File: config.mk
export PLATFORM = ihp-sg13g2
export DESIGN_NAME = uart_tx_arbiter
export DESIGN_NICKNAME = d
export VERILOG_FILES = /design/src/rtl/uart_tx_arbiter.sv
export SDC_FILE = /design/constraint.sdc
export NUM_CORES = 1
export LEC_CHECK = 0
export ABC_AREA = 0
export BUFFER_PORTS_ARGS = -buffer_cell sg13g2_buf_4
export CAP_MARGIN = 20
export CORE_AREA = 18 18 81 84
export DETAILED_ROUTE_END_ITERATION = 10
export DIE_AREA = 0 0 99 102
export GPL_ROUTABILITY_DRIVEN = 0
export GPL_TIMING_DRIVEN = 0
export PLACE_DENSITY = 0.66
export SYNTH_ARGS = -nofsm -noshare
export SYNTH_HDL_FRONTEND = slang
export SYNTH_SLANG_ARGS = --single-unit
File: constraint.sdc
create_clock -name clk -period 0.9 [get_ports clk]
set_input_delay 0.09 -clock clk [delete_from_list [all_inputs] [get_ports clk]]
set_output_delay 0.09 -clock clk [all_outputs]
set_load 0.02 [all_outputs]
File: src/rtl/uart_tx_arbiter.sv
// Round-robin arbiter that hands whole messages from num_req requesters to a UART TX FIFO.
// Optional idle-grant timeout (and timeout_err port) enabled by defining UART_ARB_TIMEOUT_EN.
module uart_tx_arbiter #(
  parameter int data_bits      = 8,
  parameter int num_req        = 4,
  parameter int timeout_cycles = 1024
) (
  input  logic                         clk,
  input  logic                         reset,
  input  logic [num_req-1:0]           req_valid,
  input  logic [num_req*data_bits-1:0] req_data,
  input  logic [num_req-1:0]           req_last,
  output logic [num_req-1:0]           req_ready,
  input  logic                         tx_full,
  output logic                         wr_en,
  output logic [data_bits-1:0]         data_in,
  output logic [num_req-1:0]           grant,
  output logic                         busy
`ifdef UART_ARB_TIMEOUT_EN
  ,
  output logic                         timeout_err
`endif
);

  localparam int idx_w = (num_req > 1) ? $clog2(num_req) : 1;

  typedef enum logic {IDLE = 1'b0, GRANT = 1'b1} state_t;

  state_t               state_r, state_s;
  logic [idx_w-1:0]     owner_r, owner_s;
  logic [idx_w-1:0]     ptr_r, ptr_s;
  logic [num_req-1:0]   grant_r, grant_s;
  logic                 busy_r;
  logic                 pick_found_s;
  logic [idx_w-1:0]     pick_idx_s;
  logic [idx_w-1:0]     cand_idx_s;
  int                   cand_s;
  logic [data_bits-1:0] own_data_s;
  logic                 own_valid_s;
  logic                 own_last_s;
  logic                 beat_s;

`ifdef UART_ARB_TIMEOUT_EN
  logic [15:0]          idle_cnt_r;
  logic                 idle_s;
  logic                 timeout_hit_s;
  logic                 timeout_err_r;
`endif

  // Search for the next valid requester, starting just after the previous owner.
  always_comb begin
    pick_found_s = 1'b0;
    pick_idx_s   = '0;
    cand_s       = 0;
    cand_idx_s   = '0;
    for (int k = 1; k <= num_req; k++) begin
      cand_s     = (int'(ptr_r) + k) % num_req;
      cand_idx_s = idx_w'(cand_s);
      if (!pick_found_s && req_valid[cand_idx_s]) begin
        pick_found_s = 1'b1;
        pick_idx_s   = cand_idx_s;
      end else begin
        pick_found_s = pick_found_s;
      end
    end
  end

  // The registered one-hot grant doubles as the select for the owner's lanes.
  always_comb begin
    own_data_s = '0;
    for (int i = 0; i < num_req; i++) begin
      own_data_s = own_data_s | (req_data[i*data_bits +: data_bits] & {data_bits{grant_r[i]}});
    end
  end

  assign own_valid_s = |(req_valid & grant_r);
  assign own_last_s  = |(req_last & grant_r);
  assign beat_s      = own_valid_s & ~tx_full;

  assign req_ready = grant_r & {num_req{~tx_full}};
  assign wr_en     = beat_s;
  assign data_in   = own_data_s;
  assign grant     = grant_r;
  assign busy      = busy_r;

  // Next-state, owner and round-robin pointer selection.
  always_comb begin
    state_s = state_r;
    owner_s = owner_r;
    ptr_s   = ptr_r;
    case (state_r)
      IDLE: begin
        if (pick_found_s) begin
          state_s = GRANT;
          owner_s = pick_idx_s;
        end else begin
          state_s = IDLE;
        end
      end
      GRANT: begin
        if (beat_s && own_last_s) begin
          state_s = IDLE;
          ptr_s   = owner_r;
`ifdef UART_ARB_TIMEOUT_EN
        end else if (timeout_hit_s) begin
          state_s = IDLE;
          ptr_s   = owner_r;
`endif
        end else begin
          state_s = GRANT;
        end
      end
      default: begin
        state_s = IDLE;
      end
    endcase
    grant_s = '0;
    if (state_s == GRANT) begin
      grant_s[owner_s] = 1'b1;
    end else begin
      grant_s = '0;
    end
  end

  // State register; ptr resets to the last requester so requester 0 wins first.
  always_ff @(posedge clk or negedge reset) begin
    if (!reset) begin
      state_r <= IDLE;
      owner_r <= '0;
      ptr_r   <= idx_w'(num_req - 1);
      grant_r <= '0;
      busy_r  <= 1'b0;
    end else begin
      state_r <= state_s;
      owner_r <= owner_s;
      ptr_r   <= ptr_s;
      grant_r <= grant_s;
      busy_r  <= (state_s == GRANT);
    end
  end

`ifdef UART_ARB_TIMEOUT_EN
  assign idle_s        = (state_r == GRANT) & ~own_valid_s & ~tx_full;
  assign timeout_hit_s = idle_s & (idle_cnt_r == 16'(timeout_cycles - 1));
  assign timeout_err   = timeout_err_r;

  // Idle-grant counter: frozen while the FIFO is full, cleared by any beat.
  always_ff @(posedge clk or negedge reset) begin
    if (!reset) begin
      idle_cnt_r    <= 16'd0;
      timeout_err_r <= 1'b0;
    end else begin
      timeout_err_r <= timeout_hit_s;
      if ((state_r != GRANT) || beat_s || timeout_hit_s) begin
        idle_cnt_r <= 16'd0;
      end else if (idle_s) begin
        idle_cnt_r <= idle_cnt_r + 16'd1;
      end else begin
        idle_cnt_r <= idle_cnt_r;
      end
    end
  end
`endif

endmodule

==> results of run 1 <==
-- cells by family (layout without fill, tap and decap cells) --
| logic type | after synthesis | count (layout) | share of synthesized area |
|---|---|---|---|
| buffers and inverters | 6 | 94 | 0.1032 |
| AOI/OAI and AO/OA | 35 | 35 | 0.2912 |
| and+or+nand+nor | 34 | 34 | 0.2476 |
| DFF | 9 | 9 | 0.3581 |
-- what timing repair did --
action,CTS,global route
setup buffers,9,11
gates resized for setup,23,9
hold buffers,0,0
setup endpoints to repair,16,16
endpoints found under the hold margin,0,0
pin swaps,5,6
-- Yosys cell counts, types with 2 or more instances --
master and number:
dfrbpq_1 9, a21oi_1 8, nor2b_1 8, o21ai_1 6, nand2_1 11, nor2_1 5
buf_8 3, nand3_1 2, inv_1 2, and2_1 2, a22oi_1 20
-- worst max path at each step --
stage / end / cells past startpoint
after floorplan: grant[1] / 6
after global placement: grant[2] / 5
after detailed placement: grant[1] / 7
after CTS: grant[1] / 7
after global routing: grant[3] / 8
final: grant[1] / 7
-- registers in the layout, summed over array words and instances, names as in the netlist --
signal,count
ptr_r,2
state_r,1
owner_r,2
grant,4
-- routing by layer --
layer	wire, um	part of all wire
Metal2	2236	0.47
Metal3	2383	0.50
Metal4	115	0.024
Metal5	4	0.00084
-- cell type report --
| type | instances | area [sq um] | share of cell area |
|---|---|---|---|
| clock inverters | 1 | 5.443 | 0.002166 |
| flip-flops and latches | 9 | 451.8 | 0.1798 |
| clock buffers | 3 | 27.22 | 0.01083 |
| repair buffers | 84 | 1196 | 0.4758 |
| multi-input cells | 69 | 705.8 | 0.2809 |
| inverters | 2 | 10.89 | 0.004332 |
| plain buffers | 4 | 116.1 | 0.04621 |
-- where the power goes --
group | internal (mW) | switching (mW)
logic | 1.08 | 0.797
clock network | 0.0693 | 0.0759
registers | 0.773 | 0.0989
total | 1.93 | 0.972
==> summary.md, run 1 <==
| Metric | Value |
|---|---|
| Status | complete, but fails checks |
| Failing checks | negative setup slack |
| Metal3 Usage GRT | 0.09959 |
| Worst reg2reg setup slack | -0.09 ns |
| Die Wd | 99 um |
| CTS Root Cell | buf_2 |
| Grt Metal2 use | 0.1392 |
| Cell area after synthesis | 0.001232 sq mm |
| Starting DRT DRC Count | 88 |
| Final Hold Vio Count | 0 |
| Htree depth | 1 |
| CP Capture Type | register |
| CTS buffer count | 3 |
| Pwr dens | 1153 mW/mm^2 |
| DRT antenna net count | 0 |
| Slew Limit Fails | 0 |
| CP peak stage delay | 0.21 ns |
| # clock sinks | 9 |
| Clock latency at the later pin of the worst-skew pair | 0.15 ns |
| Vias in the first global route | 896 |
| Maximum vdd ir drop | 8.810 mV |
| Placement Setup Slack | -0.2386 ns |
| Worst-Margin Slew | 0.2132 ns |
| Post-route cell area | 0.002513 sq mm |
| Crit path from | grant[2] |
| Syn_area_per_cell | 14.67 sq um |
| Tap cells | 0 |
| Final wirelength | 4.740 mm |
| GRT overflow | 0 |
| Sequential area share after synthesis | 0.3581 |
| First-pass GRT wire length | 6.674 mm |
| PortBufs | 60 |
| Ranking of synthesized cells by area | dfrbpq_1 (36%), a22oi_1 (18%), nand2_1 (6.5%) |
| Post-route DRC violation count | 0 |
| CP Launch Type | register |
| Slew HR | 0.9150 |
| CP max stage cell | dfrbpq_2 |
| Most frequent cells in the layout | buf_4 (58), a22oi_1 (20), buf_1 (15), nand2_1 (10), buf_8 (8) |
| Die Y | 102 um |
| Placed Cells | 149 |
| Final nets | 216 |
| Synth cell types | 19 |
| Worst Path Class, Setup | reg -> reg |
| Post-Layout Cell Count | 172 |
| Worst Path Buf+Inv | 2 |
| Leak | 124.8 nW |
| Antenna violations before repair | 0 |
| Setup ws final | -0.08969 ns |
| # setup viols final | 14 |
| Fillcell total | 196 |
| F_max | 1.010 GHz |
| Most frequent CP cell | buf_16 |
| Crit path cell chain | buf_16, buf_16, a22oi_1, a21oi_2, and2_2, nor3_2, nor2b_1 |
| Post-synth top area share | 0.3581 |
| Reg2Reg Depth | 7 |
| Clock skew | 0.0004749 ns |
| Post-Syn Nets | 127 |
| Utilization after layout | 0.6267 |
| Final period utilization | 1.100 |
| Final TNS setup | -0.5184 ns |
| Via density | 5.506 |
| DR WL/cell | 27.56 um |
| Die ar. | 0.01010 sq mm |
| CP required | 0.93 ns |
| Reg2reg end | grant[1] |
| Commonest non-fill, non-tap cell in the layout | buf_4 |
| Synth warnings | 1 |
| MaxCap Viol Count | 0 |
| GRT busiest layer | Metal2 |
| Max-fanout violation count | 0 |
| Hold_ws | 0.1101 ns |
| RSZ-0062 raised after global routing | yes |
| Clock Pin Slew Worst Setup and Hold Paths | 0.05 ns |
| Syn-to-layout area delta | 104.0% |
| Via count | 947 |
| Core Box Area | 0.004010 sq mm |
| Share of cells above drive strength 1 | 0.5523 |
| Worst EP arrival | 1.02 ns |
| CP max FO | 2 |
| Hold crit path type | in -> async |
| First-pass detailed-route iteration total | 4 |
| Standard-cell row count | 17 |
| Total power | 2.898 mW |
| Cells after Synth | 84 |
| Pin count of the biggest net entering global routing | 9 |
| Initial Util | 0.3072 |
| Yosys reg bits | 9 |
| Global-route usage over all layers | 0.05882 |
| Post-DP Area | 0.002146 sq mm |
| Main synth FF type | dfrbpq_1 |
| N_diodes | 0 |
| Metal4 Usage GRT | 0 |
| RR Startpoint | grant[2] |
| Clock tree buffer depth | 2 |
| Top-Level Pins | 61 |
| TritonCTS clock tree | built |
| DP HPWL | 3.830 mm |
| Minimum clock period | 0.9897 ns |
| CP top delay family | simple AND/OR/NAND/NOR gates |
| Largest area contributor in the netlist | dfrbpq_1 |
Note: power is estimated with default switching activity, not from simulation.
==> inputs of run 2 (changes only) <==
==> config.mk (replaced) <==
export PLATFORM = ihp-sg13g2
export DESIGN_NAME = uart_tx_arbiter
export DESIGN_NICKNAME = d
export VERILOG_FILES = /design/src/rtl/uart_tx_arbiter.sv
export SDC_FILE = /design/constraint.sdc
export NUM_CORES = 1
export LEC_CHECK = 0
export ABC_AREA = 1
export BUFFER_PORTS_ARGS = -buffer_cell sg13g2_buf_4
export CAP_MARGIN = 20
export CORE_UTILIZATION = 42
export DETAILED_ROUTE_END_ITERATION = 10
export GPL_ROUTABILITY_DRIVEN = 0
export GPL_TIMING_DRIVEN = 0
export PLACE_DENSITY = 0.77
export SYNTH_ARGS = -nofsm -noshare
export SYNTH_HDL_FRONTEND = slang
export SYNTH_SLANG_ARGS = --single-unit
==> summary.md, run 2 <==
| Metric | Value |
|---|---|
| DRT antenna net count | 0 (unchanged) |
| Ranking of synthesized cells by area | dfrbpq_1 (26%), nand2_1 (25%), nand2_2 (9.0%) (was dfrbpq_1 (36%), a22oi_1 (18%), nand2_1 (6.5%)) |
| Cell area after synthesis | 0.001700 sq mm (was 0.001232 sq mm) |
| Final period utilization | 1.252 (was 1.100) |
| Worst reg2reg setup slack | -0.23 ns (was -0.09 ns) |
| PortBufs | 60 (unchanged) |
| CP Capture Type | register (unchanged) |
| Post-Syn Nets | 191 (was 127) |
| Worst Path Class, Setup | reg -> reg (unchanged) |
| Leak | 82.41 nW (was 124.8 nW) |
| Hold crit path type | in -> async (unchanged) |
| Main synth FF type | dfrbpq_1 (unchanged) |
| Failing checks | negative setup slack (unchanged) |
| Final Hold Vio Count | 0 (unchanged) |
| Sequential area share after synthesis | 0.2593 (was 0.3581) |
| Most frequent cells in the layout | buf_4 (59), nand2_1 (45), nand2_2 (27), buf_1 (18), nor2_1 (11) (was buf_4 (58), a22oi_1 (20), buf_1 (15), nand2_1 (10), buf_8 (8)) |
| Synth cell types | 21 (was 19) |
| Initial Util | 0.4437 (was 0.3072) |
| Placed Cells | 214 (was 149) |
| Cell with the most instances after synthesis | nand2_1 (was a22oi_1) |
| Top-Level Pins | 61 (unchanged) |
| Cells after Synth | 148 (was 84) |
| Share of cells above drive strength 1 | 0.5272 (was 0.5523) |
| Setup ws final | -0.2266 ns (was -0.08969 ns) |
| CP Launch Type | register (unchanged) |
| Slew HR | 0.9100 (was 0.9150) |
| RSZ-0062 raised after global routing | yes (unchanged) |
| First-pass detailed-route iteration total | 4 (unchanged) |
| F_max | 0.8877 GHz (was 1.010 GHz) |
| Worst EP arrival | 1.16 ns (was 1.02 ns) |
| Final wirelength | 5.828 mm (was 4.740 mm) |
| Synth warnings | 1 (unchanged) |
| Vias in the first global route | 1187 (was 896) |
| Reg area | 450.0 sq um (was 451.8 sq um) |
| Clock skew | 0.006603 ns (was 0.0004749 ns) |
| Total power | 3.815 mW (was 2.898 mW) |
| DP HPWL | 4.353 mm (was 3.830 mm) |
| Worst-Margin Slew | 0.2257 ns (was 0.2132 ns) |
| MaxCap Viol Count | 0 (unchanged) |
| Pwr dens | 1230 mW/mm^2 (was 1153 mW/mm^2) |
| RR Startpoint | ptr_r[0] (was grant[2]) |
| First-pass GRT wire length | 8.128 mm (was 6.674 mm) |
| Maximum vdd ir drop | 17.62 mV (was 8.810 mV) |
| Htree depth | 1 (unchanged) |
| N_diodes | 0 (unchanged) |
| Post-DP Area | 0.002618 sq mm (was 0.002146 sq mm) |
| TritonCTS clock tree | built (unchanged) |
| Utilization after layout | 0.8097 (was 0.6267) |
| Reg2Reg Depth | 12 (was 7) |
| Syn_area_per_cell | 11.49 sq um (was 14.67 sq um) |
| Post-route DRC violation count | 0 (unchanged) |
| Die ar. | 0.009726 sq mm (was 0.01010 sq mm) |
| Via count | 1242 (was 947) |
| Global-route usage over all layers | 0.07663 (was 0.05882) |
| Fillcell total | 167 (was 196) |
| Via density | 5.197 (was 5.506) |
| Standard-cell row count | 16 (was 17) |
| CP required | 0.93 ns (about the same) |
| Clock Pin Slew Worst Setup and Hold Paths | 0.06 ns (was 0.05 ns) |
| Reg2reg end | grant[0] (was grant[1]) |
| CTS Root Cell | buf_2 (unchanged) |
| CTS buffer count | 3 (unchanged) |
| Post-synth top area share | 0.2593 (was 0.3581) |
| Commonest cells in the synthesized netlist | nand2_1 (58), nor2_1 (16), nand2_2 (14) (was a22oi_1 (20), nand2_1 (11), dfrbpq_1 (9)) |
| Final nets | 283 (was 216) |
| Commonest non-fill, non-tap cell in the layout | buf_4 (unchanged) |
| Max-fanout violation count | 0 (unchanged) |
| Post-Layout Cell Count | 239 (was 172) |
| Largest area contributor in the netlist | dfrbpq_1 (unchanged) |
| CP max FO | 7 (was 2) |
| Status | complete, but fails checks (unchanged) |
| Tap cells | 0 (unchanged) |
| Core Box Area | 0.003832 sq mm (was 0.004010 sq mm) |
| Clock tree buffer depth | 2 (unchanged) |
| GRT overflow | 0 (unchanged) |
| DR WL/cell | 24.38 um (was 27.56 um) |
| Minimum clock period | 1.127 ns (was 0.9897 ns) |
| Post-route cell area | 0.003103 sq mm (was 0.002513 sq mm) |
| Die Wd | 98.62 um (was 99 um) |
| Yosys reg bits | 9 (unchanged) |
| # setup viols final | 12 (was 14) |
| Antenna violations before repair | 0 (unchanged) |
| # clock sinks | 9 (unchanged) |
| Clock latency at the later pin of the worst-skew pair | 0.16 ns (was 0.15 ns) |
| Slew Limit Fails | 0 (unchanged) |
| Pin count of the biggest net entering global routing | 9 (unchanged) |
| Multi-input gate area | 0.001101 sq mm (was 705.8 sq um) |
| Die Y | 98.62 um (was 102 um) |
| Starting DRT DRC Count | 74 (was 88) |
| Max reg flops | 4 (unchanged) |
| Syn-to-layout area delta | 82.50% (was 104.0%) |
## run 2: cell count changes after synthesis, sizes merged, moves of 4 or more
cell,previous run,this run
a21oi,9,5
a22oi,20,0
inv,2,13
nand2,11,72
nand4,0,10
nor2,5,21
nor2b,8,4
o21ai,6,2
## run 2: layout make-up
| type | count | area share |
|---|---|---|
| Clock buffer | 3 | 0.008772 |
| Clock inverter | 1 | 0.001754 |
| Timing Repair Buffer | 89 | 0.4257 |
| Multi-Input combinational cell | 121 | 0.3550 |
| Buffer | 3 | 0.02982 |
| Inverter | 13 | 0.03392 |
| Sequential cell | 9 | 0.1450 |
## run 2: per-stage QoR
step / worst slack [ns] / hold slack (ns) / setup TNS (ns)
floorplan: -0.1013 / 0.1870 / -0.5181
global placement: -0.1645 / 0.2676 / -0.6987
detailed placement: -0.3805 / 0.2650 / -2.908
CTS: -0.1882 / 0.09519 / -1.182
global route: -0.3340 / 0.09328 / -2.660
finish: -0.2266 / 0.1005 / -1.512
## run 2: per-layer routing
layer | vias up | track usage | routed length (um)
Metal1 | 652 | - | -
Metal2 | 556 | 0.1925 | 3098
Metal3 | 34 | 0.1209 | 2512
Metal4 | 0 | 0.002053 | 218
Metal5 | - | 0 | 0
## run 2: worst max-delay path by stage
stage | start | end | slack (ns) | cells past startpoint
3_3_place_gp | ptr_r[0] | grant[2] | -0.16 | 11
4_1_cts | ptr_r[0] | grant[0] | -0.19 | 12
3_5_place_dp | ptr_r[0] | grant[2] | -0.38 | 12
6_report | ptr_r[0] | grant[0] | -0.23 | 12
5_1_grt | ptr_r[0] | grant[2] | -0.33 | 10
2_1_floorplan | grant[0] | grant[2] | -0.10 | 9
## run 2: cells by family after synthesis
family / after synthesis / share of synthesized area
compound gates: 7 / 0.04055
xor+xnor: 2 / 0.01708
buf+inv: 18 / 0.1313
flops: 9 / 0.2593
simple gates: 112 / 0.5518
## run 2: critical path, stage by stage, from the launching register on
cell and delay (ns):
dfrbpq_2 0.22, buf_16 0.08, buf_16 0.07, nand2_2 0.04, nand2_2 0.06, nand2_2 0.07
nand2_2 0.05, inv_2 0.03, nand3_1 0.04, nand3_1 0.12, nand2_1 0.07, nand2_2 0.08
nor2_1 0.07
## run 2: what timing repair did
action                                  4_1_cts  5_1_grt
endpoints found under the setup margin       21       19
pin swaps                                    23       19
resized for setup                            36       23
setup buffers                                14       11
hold buffers                                  0        0
## run 2: report_power, final
part           switching [mW]  internal, mW
clock                  0.0871        0.0696
combinational            1.32          1.44
sequential              0.116         0.783
total                    1.52          2.30
==> inputs of run 3 (changes only) <==
--- a/config.mk
+++ b/config.mk
@@ -12,7 +12,7 @@
 export DETAILED_ROUTE_END_ITERATION = 10
 export GPL_ROUTABILITY_DRIVEN = 0
 export GPL_TIMING_DRIVEN = 0
-export PLACE_DENSITY = 0.77
+export PLACE_DENSITY = 0.76
 export SYNTH_ARGS = -nofsm -noshare
 export SYNTH_HDL_FRONTEND = slang
 export SYNTH_SLANG_ARGS = --single-unit
==> summary.md, run 3 (same netlist as run 2, synthesis figures left out) <==
| Metric | Value |
|---|---|
| Pin count of the biggest net entering global routing | 9 (unchanged) |
| CP required | 0.93 ns (about the same) |
| Core Box Area | 0.003832 sq mm (unchanged) |
| Via density | 5.381 (was 5.197) |
| F_max | 0.8861 GHz (was 0.8877 GHz) |
| Fillcell total | 173 (was 167) |
| Placed Cells | 214 (unchanged) |
| Setup ws final | -0.2286 ns (was -0.2266 ns) |
| Total power | 3.532 mW (was 3.815 mW) |
| Global-route usage over all layers | 0.07519 (was 0.07663) |
| DP HPWL | 4.409 mm (was 4.353 mm) |
| # setup viols final | 17 (was 12) |
| Seq pwr share | 0.252 (was 0.236) |
| GRT overflow | 0 (unchanged) |
| Post-CTS Hold Buffers | 0 (unchanged) |
| Slew HR | 0.9100 (about the same) |
| Standard-cell row count | 16 (unchanged) |
| Final period utilization | 1.254 (was 1.252) |
| First-pass detailed-route iteration total | 4 (unchanged) |
| Clock latency at the later pin of the worst-skew pair | 0.16 ns (about the same) |
| Htree depth | 1 (unchanged) |
| Status | complete, but fails checks (unchanged) |
| CTS buffer count | 3 (unchanged) |
| Internal power | 2.094 mW (was 2.296 mW) |
| RR Startpoint | ptr_r[0] (unchanged) |
| Syn-to-layout area delta | 70.65% (was 82.50%) |
| DRT antenna net count | 0 (unchanged) |
| Worst-Margin Slew | 0.2258 ns (was 0.2257 ns) |
| Maximum vdd ir drop | 14.53 mV (was 17.62 mV) |
| Clock network fraction of total power | 0.044 (was 0.041) |
| Leak | 89.89 nW (was 82.41 nW) |
| DR WL/cell | 24.06 um (was 24.38 um) |
| Die ar. | 0.009726 sq mm (unchanged) |
| Commonest non-fill, non-tap cell in the layout | buf_4 (unchanged) |
| Clock Pin Slew Worst Setup and Hold Paths | 0.06 ns (about the same) |
| Top-Level Pins | 61 (unchanged) |
| Vias in the first global route | 1226 (was 1187) |
| Final wirelength | 5.557 mm (was 5.828 mm) |
| Antenna violations before repair | 0 (unchanged) |
| Worst EP arrival | 1.16 ns (about the same) |
| Post-route DRC violation count | 0 (unchanged) |
| CP max FO | 7 (unchanged) |
| Clock skew | 0.002064 ns (was 0.006603 ns) |
| Via count | 1243 (was 1242) |
| TritonCTS clock tree | built (unchanged) |
| Combinational Power Share | 0.704 (was 0.723) |
| Failing checks | negative setup slack (unchanged) |
| Sw Ratio | 0.4072 (was 0.3981) |
| Max reg flops | 4 (unchanged) |
| RSZ-0062 raised after global routing | yes (unchanged) |
| Multi-input gate area | 0.001074 sq mm (was 0.001101 sq mm) |
| Crit path from | ptr_r[0] (unchanged) |
| N_diodes | 0 (unchanged) |
| Hold crit path type | in -> async (unchanged) |
| Pwr dens | 1218 mW/mm^2 (was 1230 mW/mm^2) |
| Post-DP Area | 0.002618 sq mm (unchanged) |
| Tap cells | 0 (unchanged) |
| Die Wd | 98.62 um (unchanged) |
| Post-route cell area | 0.002901 sq mm (was 0.003103 sq mm) |
| Final Hold Vio Count | 0 (unchanged) |
| CP Capture Type | register (unchanged) |
| Max-fanout violation count | 0 (unchanged) |
| Initial Util | 0.4437 (unchanged) |
| Final nets | 275 (was 283) |
| Starting DRT DRC Count | 82 (was 74) |
| CTS Root Cell | buf_2 (unchanged) |
| Slew Limit Fails | 0 (unchanged) |
| MaxCap Viol Count | 0 (unchanged) |
| Post-Layout Cell Count | 231 (was 239) |
| Minimum clock period | 1.129 ns (was 1.127 ns) |
| Sw Pwr | 1.438 mW (was 1.519 mW) |
| Worst Path Class, Setup | reg -> reg (unchanged) |
| Share of cells above drive strength 1 | 0.4935 (was 0.5272) |
| Clock tree buffer depth | 2 (unchanged) |
| # clock sinks | 9 (unchanged) |
| Most frequent cells in the layout | buf_4 (59), nand2_1 (54), nand2_2 (18), nor2_1 (12), buf_1 (12) (was buf_4 (59), nand2_1 (45), nand2_2 (27), buf_1 (18), nor2_1 (11)) |
| PortBufs | 60 (unchanged) |
| Die Y | 98.62 um (unchanged) |
| First-pass GRT wire length | 7.977 mm (was 8.128 mm) |
| CP Launch Type | register (unchanged) |
| Reg area | 448.2 sq um (was 450.0 sq um) |
## run 3: path summary, 6_finish.rpt
| kind | slack, ns | end | depth (start not counted) |
|---|---|---|---|
| worst max-delay path | -0.23 | grant[0] | 12 |
| worst min-delay path | 0.10 | owner_r[1] | 1 |
| worst max register to register | -0.23 | grant[0] | 12 |
| worst min register to register | 0.29 | ptr_r[1] | 1 |
| max in group asynchronous | 0.51 | grant[1] | 2 |
| min in group clk | 0.29 | ptr_r[1] | 1 |
## run 3: cell type report
cell class	instances	share of cell area
Sequential cell	9	0.1545
Multi-Input combinational cell	121	0.3702
Clock buffer	3	0.009381
Inverter	13	0.03565
Buffer	3	0.02189
Timing Repair Buffer	81	0.4065
Clock inverter	1	0.001876
## run 3: power by group through the flow
stage	registers (mW)	logic [mW]	clock network [mW]
2_1_floorplan	0.915	1.29	0
3_3_place_gp	0.889	2.02	0
3_5_place_dp	0.892	2.11	0
4_1_cts	0.883	2.41	0.161
5_1_grt	0.903	2.68	0.178
6_report	0.890	2.49	0.156
## run 3: metrics by stage
stage / utilization / setup TNS [ns] / setup WS (ns) / hold slack, ns
6_report: 0.7571 / -1.608 / -0.2286 / 0.1007
5_1_grt: 0.7571 / -2.984 / -0.3283 / 0.08745
4_1_cts: 0.7448 / -1.274 / -0.2110 / 0.09698
3_5_place_dp: 0.6832 / -3.014 / -0.4233 / 0.2646
3_3_place_gp: 0.6719 / -0.6713 / -0.1620 / 0.2680
2_1_floorplan: - / -0.5181 / -0.1013 / 0.1870
## run 3: repair_timing
action	in CTS	in global routing
setup buffers	13	3
gates resized for setup	29	10
pin swaps	15	3
endpoints found under the hold margin	0	0
endpoints found under the setup margin	22	20
gates cloned	0	0
## run 3: critical path, stage by stage, from the launching register on
cell	delay, ns
dfrbpq_2	0.22
buf_16	0.08
buf_16	0.07
nand2_2	0.04
nand2_2	0.05
nand2_2	0.07
nand2_2	0.05
inv_1	0.04
nand3_1	0.05
nand3_1	0.13
nand2_1	0.07
nand2_2	0.06
nor2_1	0.07
## run 3: metal layers
layer | wire length, um | up-vias | share of wire | track usage
Metal2 | 2718 | 554 | 0.49 | 0.1910
Metal4 | 308 | 0 | 0.055 | 0
Metal3 | 2530 | 50 | 0.46 | 0.1186
Metal5 | 0 | - | 0 | 0
Metal1 | - | 639 | - | -
